===== config.mk =====
export PLATFORM = asap7
export DESIGN_NAME = ddr3_init_seq
export DESIGN_NICKNAME = d
export VERILOG_FILES = /design/src/rtl/ddr3_init_pkg.sv /design/src/rtl/ddr3_init_wb_write.sv /design/src/rtl/ddr3_init_seq.sv
export SDC_FILE = /design/constraint.sdc
export NUM_CORES = 1
export LEC_CHECK = 0
export BUFFER_PORTS_ARGS = -buffer_cell BUFx4_ASAP7_75t_R
export CAP_MARGIN = 40
export CELL_PAD_IN_SITES_DETAIL_PLACEMENT = 1
export CELL_PAD_IN_SITES_GLOBAL_PLACEMENT = 1
export CORE_MARGIN = 2
export CORE_UTILIZATION = 25
export CORNER = BC
export CTS_BUF_LIST = BUFx16f_ASAP7_75t_R
export CTS_CLUSTER_SIZE = 16
export DETAILED_ROUTE_END_ITERATION = 12
export PLACE_DENSITY = 0.56
export RECOVER_POWER = 100
export SYNTH_ARGS = -nofsm -noshare
export SYNTH_HDL_FRONTEND = slang
export SYNTH_SLANG_ARGS = --single-unit

===== constraint.sdc =====
# times in ps, capacitances in fF
create_clock -name clk -period 310 [get_ports clk]
set_input_delay 62 -clock clk [delete_from_list [all_inputs] [get_ports clk]]
set_output_delay 62 -clock clk [all_outputs]
set_load 2 [all_outputs]

===== src/rtl/ddr3_init_pkg.sv =====
// Shared constants and types for the DDR3 power-up sequencer: DFII register map,
// control/command encodings and the step-table record.
package ddr3_init_pkg;

  localparam int unsigned NUM_STEPS = 27;

  localparam logic [7:0] OFS_CONTROL  = 8'h00;
  localparam logic [7:0] OFS_COMMAND  = 8'h04;
  localparam logic [7:0] OFS_ADDRESS  = 8'h0C;
  localparam logic [7:0] OFS_BADDRESS = 8'h10;

  localparam logic [31:0] CTRL_SEL     = 32'h1;
  localparam logic [31:0] CTRL_CKE     = 32'h2;
  localparam logic [31:0] CTRL_ODT     = 32'h4;
  localparam logic [31:0] CTRL_RESET_N = 32'h8;

  localparam logic [31:0] CMD_CS  = 32'h1;
  localparam logic [31:0] CMD_WE  = 32'h2;
  localparam logic [31:0] CMD_CAS = 32'h4;
  localparam logic [31:0] CMD_RAS = 32'h8;

  typedef enum logic {OP_WRITE, OP_WAIT} step_op_e;

  typedef enum logic [2:0] {
    WaitReset, WaitCke, WaitMrd, WaitMod, WaitZqinit
  } wait_sel_e;

  // For OP_WRITE, arg is the data word; for OP_WAIT, arg holds a wait_sel_e.
  typedef struct packed {
    step_op_e    op;
    logic [7:0]  offset;
    logic [31:0] arg;
  } step_t;

  typedef enum logic [2:0] {
    StIdle, StFetch, StWrite, StWait, StDone, StError
  } state_e;

  function automatic step_t mk_write(logic [7:0] offset, logic [31:0] data);
    step_t s;
    s.op     = OP_WRITE;
    s.offset = offset;
    s.arg    = data;
    return s;
  endfunction

  function automatic step_t mk_wait(wait_sel_e sel);
    step_t s;
    s.op     = OP_WAIT;
    s.offset = '0;
    s.arg    = 32'(sel);
    return s;
  endfunction

  function automatic int unsigned max_u(int unsigned a, int unsigned b);
    return (a > b) ? a : b;
  endfunction

endpackage


===== src/rtl/ddr3_init_wb_write.sv =====
// Single-beat Wishbone write engine: latches addr/data on req, holds the cycle until
// ack, err or timeout, and reports the outcome as a one-cycle ok/fail pulse.
module ddr3_init_wb_write
  import ddr3_init_pkg::*;
#(
  parameter int unsigned ACK_TIMEOUT = 255
) (
  input  logic        clk,
  input  logic        rst_n,
  input  logic        req,
  input  logic [31:0] addr,
  input  logic [31:0] data,
  output logic        ok,
  output logic        fail,
  output logic        wb_cyc,
  output logic        wb_stb,
  output logic        wb_we,
  output logic [31:0] wb_adr,
  output logic [31:0] wb_dat_w,
  output logic [3:0]  wb_sel,
  input  logic        wb_ack,
  input  logic        wb_err
);

  localparam int unsigned Limit = (ACK_TIMEOUT == 0) ? 1 : ACK_TIMEOUT;
  localparam int unsigned TW    = max_u(8, $clog2(Limit + 1));

  logic          cyc_q, cyc_d;
  logic [TW-1:0] cnt_q, cnt_d;
  logic [31:0]   adr_q, adr_d, dat_q, dat_d;
  logic          timeout;

  assign timeout = (cnt_q == TW'(Limit - 1));

  // err beats ack; an ack arriving on the last allowed cycle still counts.
  always_comb begin
    cyc_d = cyc_q;
    cnt_d = cnt_q;
    adr_d = adr_q;
    dat_d = dat_q;
    ok    = 1'b0;
    fail  = 1'b0;
    if (cyc_q) begin
      if (wb_err) begin
        fail  = 1'b1;
        cyc_d = 1'b0;
      end else if (wb_ack) begin
        ok    = 1'b1;
        cyc_d = 1'b0;
      end else if (timeout) begin
        fail  = 1'b1;
        cyc_d = 1'b0;
      end else begin
        cnt_d = cnt_q + TW'(1);
      end
    end else if (req) begin
      cyc_d = 1'b1;
      cnt_d = '0;
      adr_d = addr;
      dat_d = data;
    end
  end

  always_ff @(posedge clk or negedge rst_n) begin
    if (!rst_n) begin
      cyc_q <= 1'b0;
      cnt_q <= '0;
      adr_q <= '0;
      dat_q <= '0;
    end else begin
      cyc_q <= cyc_d;
      cnt_q <= cnt_d;
      adr_q <= adr_d;
      dat_q <= dat_d;
    end
  end

  assign wb_cyc   = cyc_q;
  assign wb_stb   = cyc_q;
  assign wb_we    = cyc_q;
  assign wb_sel   = {4{cyc_q}};
  assign wb_adr   = adr_q;
  assign wb_dat_w = dat_q;

endmodule


===== src/rtl/ddr3_init_seq.sv =====
// DDR3 power-up sequencer: walks a fixed table of DFII CSR writes and timed waits,
// then hands the DFI back to the hardware controller.
module ddr3_init_seq
  import ddr3_init_pkg::*;
#(
  parameter logic [31:0] CSR_BASE     = 32'h0000_9000,
  parameter int unsigned T_RESET_CYC  = 50000,
  parameter int unsigned T_CKE_CYC    = 50000,
  parameter int unsigned T_MRD_CYC    = 4,
  parameter int unsigned T_MOD_CYC    = 12,
  parameter int unsigned T_ZQINIT_CYC = 512,
  parameter logic [15:0] MR0_VAL      = 16'h0520,
  parameter logic [15:0] MR1_VAL      = 16'h0006,
  parameter logic [15:0] MR2_VAL      = 16'h0200,
  parameter logic [15:0] MR3_VAL      = 16'h0000,
  parameter int unsigned ACK_TIMEOUT  = 255
) (
  input  logic        clk,
  input  logic        rst_n,
  input  logic        start,
  output logic        busy,
  output logic        done,
  output logic        error,
  output logic [4:0]  step,
  output logic        wb_cyc,
  output logic        wb_stb,
  output logic        wb_we,
  output logic [31:0] wb_adr,
  output logic [31:0] wb_dat_w,
  output logic [3:0]  wb_sel,
  input  logic        wb_ack,
  input  logic        wb_err
);

  localparam int unsigned TMax = max_u(max_u(max_u(T_RESET_CYC, T_CKE_CYC),
                                             max_u(T_MRD_CYC, T_MOD_CYC)), T_ZQINIT_CYC);
  localparam int unsigned WW = max_u(1, $clog2(TMax + 1));
  localparam logic [4:0] LastStep = 5'(NUM_STEPS - 1);

  localparam logic [31:0] CtrlReset = CTRL_ODT | CTRL_RESET_N;
  localparam logic [31:0] CtrlCke   = CTRL_CKE | CTRL_ODT | CTRL_RESET_N;
  localparam logic [31:0] CmdMrs    = CMD_CS | CMD_WE | CMD_CAS | CMD_RAS;
  localparam logic [31:0] CmdZqcl   = CMD_CS | CMD_WE;

  state_e        state_q, state_d;
  logic [4:0]    step_q, step_d;
  logic [WW-1:0] wcnt_q, wcnt_d;
  logic [WW-1:0] wait_len;
  step_t         cur;
  logic          req, wr_ok, wr_fail;

  always_comb begin
    cur = '0;
    case (step_q)
      5'd0:    cur = mk_write(OFS_CONTROL, CtrlReset);
      5'd1:    cur = mk_write(OFS_ADDRESS, 32'h0);
      5'd2:    cur = mk_write(OFS_BADDRESS, 32'h0);
      5'd3:    cur = mk_wait(WaitReset);
      5'd4:    cur = mk_write(OFS_CONTROL, CtrlCke);
      5'd5:    cur = mk_wait(WaitCke);
      5'd6:    cur = mk_write(OFS_ADDRESS, 32'(MR2_VAL));
      5'd7:    cur = mk_write(OFS_BADDRESS, 32'd2);
      5'd8:    cur = mk_write(OFS_COMMAND, CmdMrs);
      5'd9:    cur = mk_wait(WaitMrd);
      5'd10:   cur = mk_write(OFS_ADDRESS, 32'(MR3_VAL));
      5'd11:   cur = mk_write(OFS_BADDRESS, 32'd3);
      5'd12:   cur = mk_write(OFS_COMMAND, CmdMrs);
      5'd13:   cur = mk_wait(WaitMrd);
      5'd14:   cur = mk_write(OFS_ADDRESS, 32'(MR1_VAL));
      5'd15:   cur = mk_write(OFS_BADDRESS, 32'd1);
      5'd16:   cur = mk_write(OFS_COMMAND, CmdMrs);
      5'd17:   cur = mk_wait(WaitMrd);
      5'd18:   cur = mk_write(OFS_ADDRESS, 32'(MR0_VAL));
      5'd19:   cur = mk_write(OFS_BADDRESS, 32'd0);
      5'd20:   cur = mk_write(OFS_COMMAND, CmdMrs);
      5'd21:   cur = mk_wait(WaitMod);
      5'd22:   cur = mk_write(OFS_ADDRESS, 32'h400);
      5'd23:   cur = mk_write(OFS_BADDRESS, 32'h0);
      5'd24:   cur = mk_write(OFS_COMMAND, CmdZqcl);
      5'd25:   cur = mk_wait(WaitZqinit);
      5'd26:   cur = mk_write(OFS_CONTROL, CTRL_SEL);
      default: cur = '0;
    endcase
  end

  always_comb begin
    wait_len = '0;
    case (wait_sel_e'(cur.arg[2:0]))
      WaitReset:  wait_len = WW'(T_RESET_CYC);
      WaitCke:    wait_len = WW'(T_CKE_CYC);
      WaitMrd:    wait_len = WW'(T_MRD_CYC);
      WaitMod:    wait_len = WW'(T_MOD_CYC);
      WaitZqinit: wait_len = WW'(T_ZQINIT_CYC);
      default:    wait_len = '0;
    endcase
  end

  always_comb begin
    state_d = state_q;
    step_d  = step_q;
    wcnt_d  = wcnt_q;
    req     = 1'b0;
    case (state_q)
      StIdle, StDone, StError: begin
        if (start) begin
          state_d = StFetch;
          step_d  = '0;
        end
      end
      StFetch: begin
        if (cur.op == OP_WRITE) begin
          req     = 1'b1;
          state_d = StWrite;
        end else begin
          // Counter runs down to zero, so a zero-length wait still takes one cycle.
          wcnt_d  = (wait_len == '0) ? '0 : wait_len - WW'(1);
          state_d = StWait;
        end
      end
      StWrite: begin
        if (wr_fail) begin
          state_d = StError;
        end else if (wr_ok) begin
          if (step_q == LastStep) begin
            state_d = StDone;
          end else begin
            step_d  = step_q + 5'd1;
            state_d = StFetch;
          end
        end
      end
      StWait: begin
        if (wcnt_q == '0) begin
          if (step_q == LastStep) begin
            state_d = StDone;
          end else begin
            step_d  = step_q + 5'd1;
            state_d = StFetch;
          end
        end else begin
          wcnt_d = wcnt_q - WW'(1);
        end
      end
      default: state_d = StIdle;
    endcase
  end

  always_ff @(posedge clk or negedge rst_n) begin
    if (!rst_n) begin
      state_q <= StIdle;
      step_q  <= '0;
      wcnt_q  <= '0;
    end else begin
      state_q <= state_d;
      step_q  <= step_d;
      wcnt_q  <= wcnt_d;
    end
  end

  assign busy  = (state_q == StFetch) || (state_q == StWrite) || (state_q == StWait);
  assign done  = (state_q == StDone);
  assign error = (state_q == StError);
  assign step  = step_q;

  ddr3_init_wb_write #(
    .ACK_TIMEOUT(ACK_TIMEOUT)
  ) u_wb_write (
    .clk      (clk),
    .rst_n    (rst_n),
    .req      (req),
    .addr     (CSR_BASE + 32'(cur.offset)),
    .data     (cur.arg),
    .ok       (wr_ok),
    .fail     (wr_fail),
    .wb_cyc   (wb_cyc),
    .wb_stb   (wb_stb),
    .wb_we    (wb_we),
    .wb_adr   (wb_adr),
    .wb_dat_w (wb_dat_w),
    .wb_sel   (wb_sel),
    .wb_ack   (wb_ack),
    .wb_err   (wb_err)
  );

endmodule


==> results by group <==
Run status
  • Status: complete, no violations

Finish
  • Finished Core Util: 29.1%
  • Area growth from synthesis to layout: 13.8%
  • Nets@finish: between 400 and 500
  • ANT cells: 0
  • Commonest cells after routing, fill and taps aside: TIELOx1 (51), DFFASRHQNx1 (44), TIEHIx1 (44)
  • Proportion of layout cells with a drive suffix above 1: 23.8%
  • Most common cell after layout, fill and taps aside: TIELOx1

Min path
  • Hold/Removal Path Class: register to register

Worst setup path
  • CP most frequent cell: AND5x1
  • Worst Path Required: roughly 330 ps
  • WP data arrival: approximately 270 ps
  • Critical path's slowest cell: DFFASRHQNx1
  • Endpoint class of the critical path: register
  • Kind of critical path: register to register
  • Delay-heaviest family, CP: simple AND/OR/NAND/NOR gates
  • Crit-path max cell delay: between 50 and 60 ps
  • CP bufs+invs: 1
  • Worst-path fanout max: 20
  • Crit path launch type: register
  • Crit-path cells: AND5x1 > AND5x1 > OR2x2 > NAND2x1 > BUFx2 > OA21x2 > OAI22x1

Placement
  • Port bufs: 32
  • Post-DP HPWL: 855 um
  • Setup Slack @ Placement: 61.9 ps
  • Routability Congestion: 0.542

CTS
  • Clock Sinks: between 40 and 50
  • Insertion delay to the later sink of the worst-skew pair: 33 ps
  • Post-CTS Setup Bufs: 0
  • Root buffer cell: BUFx16f
  • Clock transition at path regs: 9 ps
  • CTS tree: done
  • CTS Buf Count: 5
  • Maximum level of the CTS H-tree: 2
  • # resized after CTS: 0
  • CTS max path bufs: 2
  • CTS Hold Bufs: 0

Power
  • Peak supply drop: 0.00462 V
  • Pleak: approximately 27 nW
  • Power per Cell Area: between 20000 and 30000 nW/um^2

Run
  • Maximum capacitance violations: 0

Timing
  • Worst Slack Setup Final: about 53 ps
  • Worst slew margin: 51.0%
  • Setup TNS: 0 ps
  • Final hold vios: 0
  • Skew final: ~2.5 ps
  • Final setup fails: 0
  • RSZ-0062 raised after global routing: no
  • Worst-Margin Slew: about 160 ps
  • Fin. max-slew vios: 0
  • Max Clock Freq: around 3900 MHz
  • Fraction of the cycle the final worst path needs: between 80% and 90%
  • Min Tclk post-route: ~260 ps

Global route
  • Vias in the first global route: 3278
  • First-pass GRT wire length: 1760 um
  • Largest net degree at the start of global routing: between 40 and 50
  • Total gr overflow: 0
  • All-Layer GR Usage: roughly 4.2%

Synthesis
  • Post-Syn Area per Cell: about 0.12 um^2
  • Yosys top cell area share: 35.4%
  • Synth Cell Area: about 47 um^2
  • Sequential fraction of the synthesis area: 35.4%
  • Post-Synthesis Cells: between 300 and 400
  • Yosys reg bits: 44
  • Area contributors post-synth: DFFASRHQNx1 (35%), BUFx2 (11%), AO21x1 (7.2%)
  • Synth Warn #: 1
  • Area leader, netlist: DFFASRHQNx1
  • Synth cell types: 39

Routing
  • Wirelength per Cell: 2.04 um
  • Post-route ant nets: 0
  • Initial DRC count: between 90 and 100
  • Total Wirelength: approximately 1100 um
  • DRC: 0
  • Vias post-DR: approximately 3400
  • DRT Pass-1 Iters: 4
  • Vias per cell: roughly 6.3

Die
  • Core area: about 180 um^2
  • Row Count: 50
  • Die width: 17.7 um
  • Die height: 17.7 um
  • Die area: 314 um^2
  • IO Pins: between 80 and 90
  • Starting Density: 25.5%
==> path summary, 6_finish.rpt <==
path                                              startpoint                             endpoint  slack [ps]  cells past startpoint
max in group asynchronous                              rst_n      u_wb_write.cnt_q[1]$_DFFE_PN0P_         220                      1
setup / recovery                       wcnt_q[0]$_DFFE_PN0P_                wcnt_q[5]$_DFFE_PN0P_          53                      7
hold / removal             u_wb_write.wb_adr[12]$_DFFE_PN0P_    u_wb_write.wb_adr[12]$_DFFE_PN0P_          38                      1
hold reg to reg            u_wb_write.wb_adr[12]$_DFFE_PN0P_    u_wb_write.wb_adr[12]$_DFFE_PN0P_          38                      1
min in group asynchronous                              rst_n  u_wb_write.wb_dat_w[10]$_DFFE_PN0P_          61                      1
setup reg to reg                       wcnt_q[0]$_DFFE_PN0P_                wcnt_q[5]$_DFFE_PN0P_          53                      7
==> through the flow <==
step	cells	instance area, um^2	hold slack [ps]	total power, W
floorplan	478	51.2	36.0	0.00114
global placement	538	52.1	38.6	0.00126
detailed placement	538	52.1	37.8	0.00126
CTS	546	53.9	38.4	0.00151
global route	546	53.6	40.9	0.00155
finish	546	53.6	37.8	0.00149
==> worst reg2reg max path, stage delays in order (launching register included) <==
cell and delay (ps):
DFFASRHQNx1 55, AND5x1 43, AND5x1 36, OR2x2 23, NAND2x1 7, BUFx2 34, OA21x2 33, OAI22x1 10
==> registers in the layout (all words and copies together) (netlist names) <==
signal / flops
u_wb_write.wb_cyc: 1
u_wb_write.wb_adr: 4
u_wb_write.cnt_q: 8
state_q: 3
u_wb_write.wb_dat_w: 7
wcnt_q: 16
step: 5
==> logic make-up after synthesis <==
group	count (synthesis)	share of synthesized area, %
buffers and inverters	117	16.2
AO/OA/AOI/OAI	111	25.3
AND/OR/NAND/NOR	108	21.8
flip-flops	44	35.4
XOR/XNOR	3	1.02
other	2	0.186
==> area by class of cell <==
| type | count | area, um^2 |
|---|---|---|
| Fill cell | 1048 | 131 |
| Multi-Input combinational cell | 222 | 22.5 |
| Sequential cell | 44 | 16.7 |
| Tie cell | 95 | 4.16 |
| Timing Repair Buffer | 40 | 3.88 |
| Tap cell | 100 | 2.92 |
| Inverter | 37 | 1.65 |
| Clock buffer | 5 | 1.60 |
| Clock inverter | 3 | 0.219 |
==> power breakdown <==
group	total, W	internal [W]	switching (W)	leakage, nW
Combinational	0.000870	0.000411	0.000459	19.9
Sequential	0.000374	0.000291	0.0000825	4.89
Clock	0.000244	0.000151	0.0000921	1.78
Total	0.00149	0.000854	0.000634	26.6
==> routing by layer <==
layer  wire [um]  up-vias  GRT usage (%)
M1             -     1289              -
M4            97       53           2.24
M3           512      177           7.95
M6             0        0              0
M7             0        -              0
M2           462     1917           9.21
M5            43        0           1.23
==> Yosys cell counts <==
| master | n |
|---|---|
| AND2x2 | 14 |
| AND2x4 | 1 |
| AND3x1 | 18 |
| AND4x1 | 13 |
| AND4x2 | 2 |
| AND5x1 | 2 |
| AND5x2 | 1 |
| AO211x2 | 1 |
| AO21x1 | 39 |
| AO221x1 | 1 |
| AO22x1 | 5 |
| AO32x1 | 6 |
| AOI21x1 | 8 |
| AOI22x1 | 3 |
| BUFx2 | 73 |
| BUFx3 | 6 |
| BUFx6f | 1 |
| DFFASRHQNx1 | 44 |
| INVx1 | 34 |
| INVx2 | 3 |
| NAND2x1 | 20 |
| NAND3x1 | 1 |
| NOR2x1 | 7 |
| NOR3x1 | 1 |
| OA211x2 | 3 |
| OA21x2 | 25 |
| OA22x2 | 1 |
| OA31x2 | 1 |
| OAI21x1 | 16 |
| OAI22x1 | 2 |
| OR2x2 | 5 |
| OR3x1 | 17 |
| OR3x2 | 1 |
| OR4x1 | 4 |
| OR5x1 | 1 |
| TIEHIx1 | 1 |
| TIELOx1 | 1 |
| XNOR2x2 | 1 |
| XOR2x2 | 2 |
No activity file was read; power rests on OpenSTA's default activity.
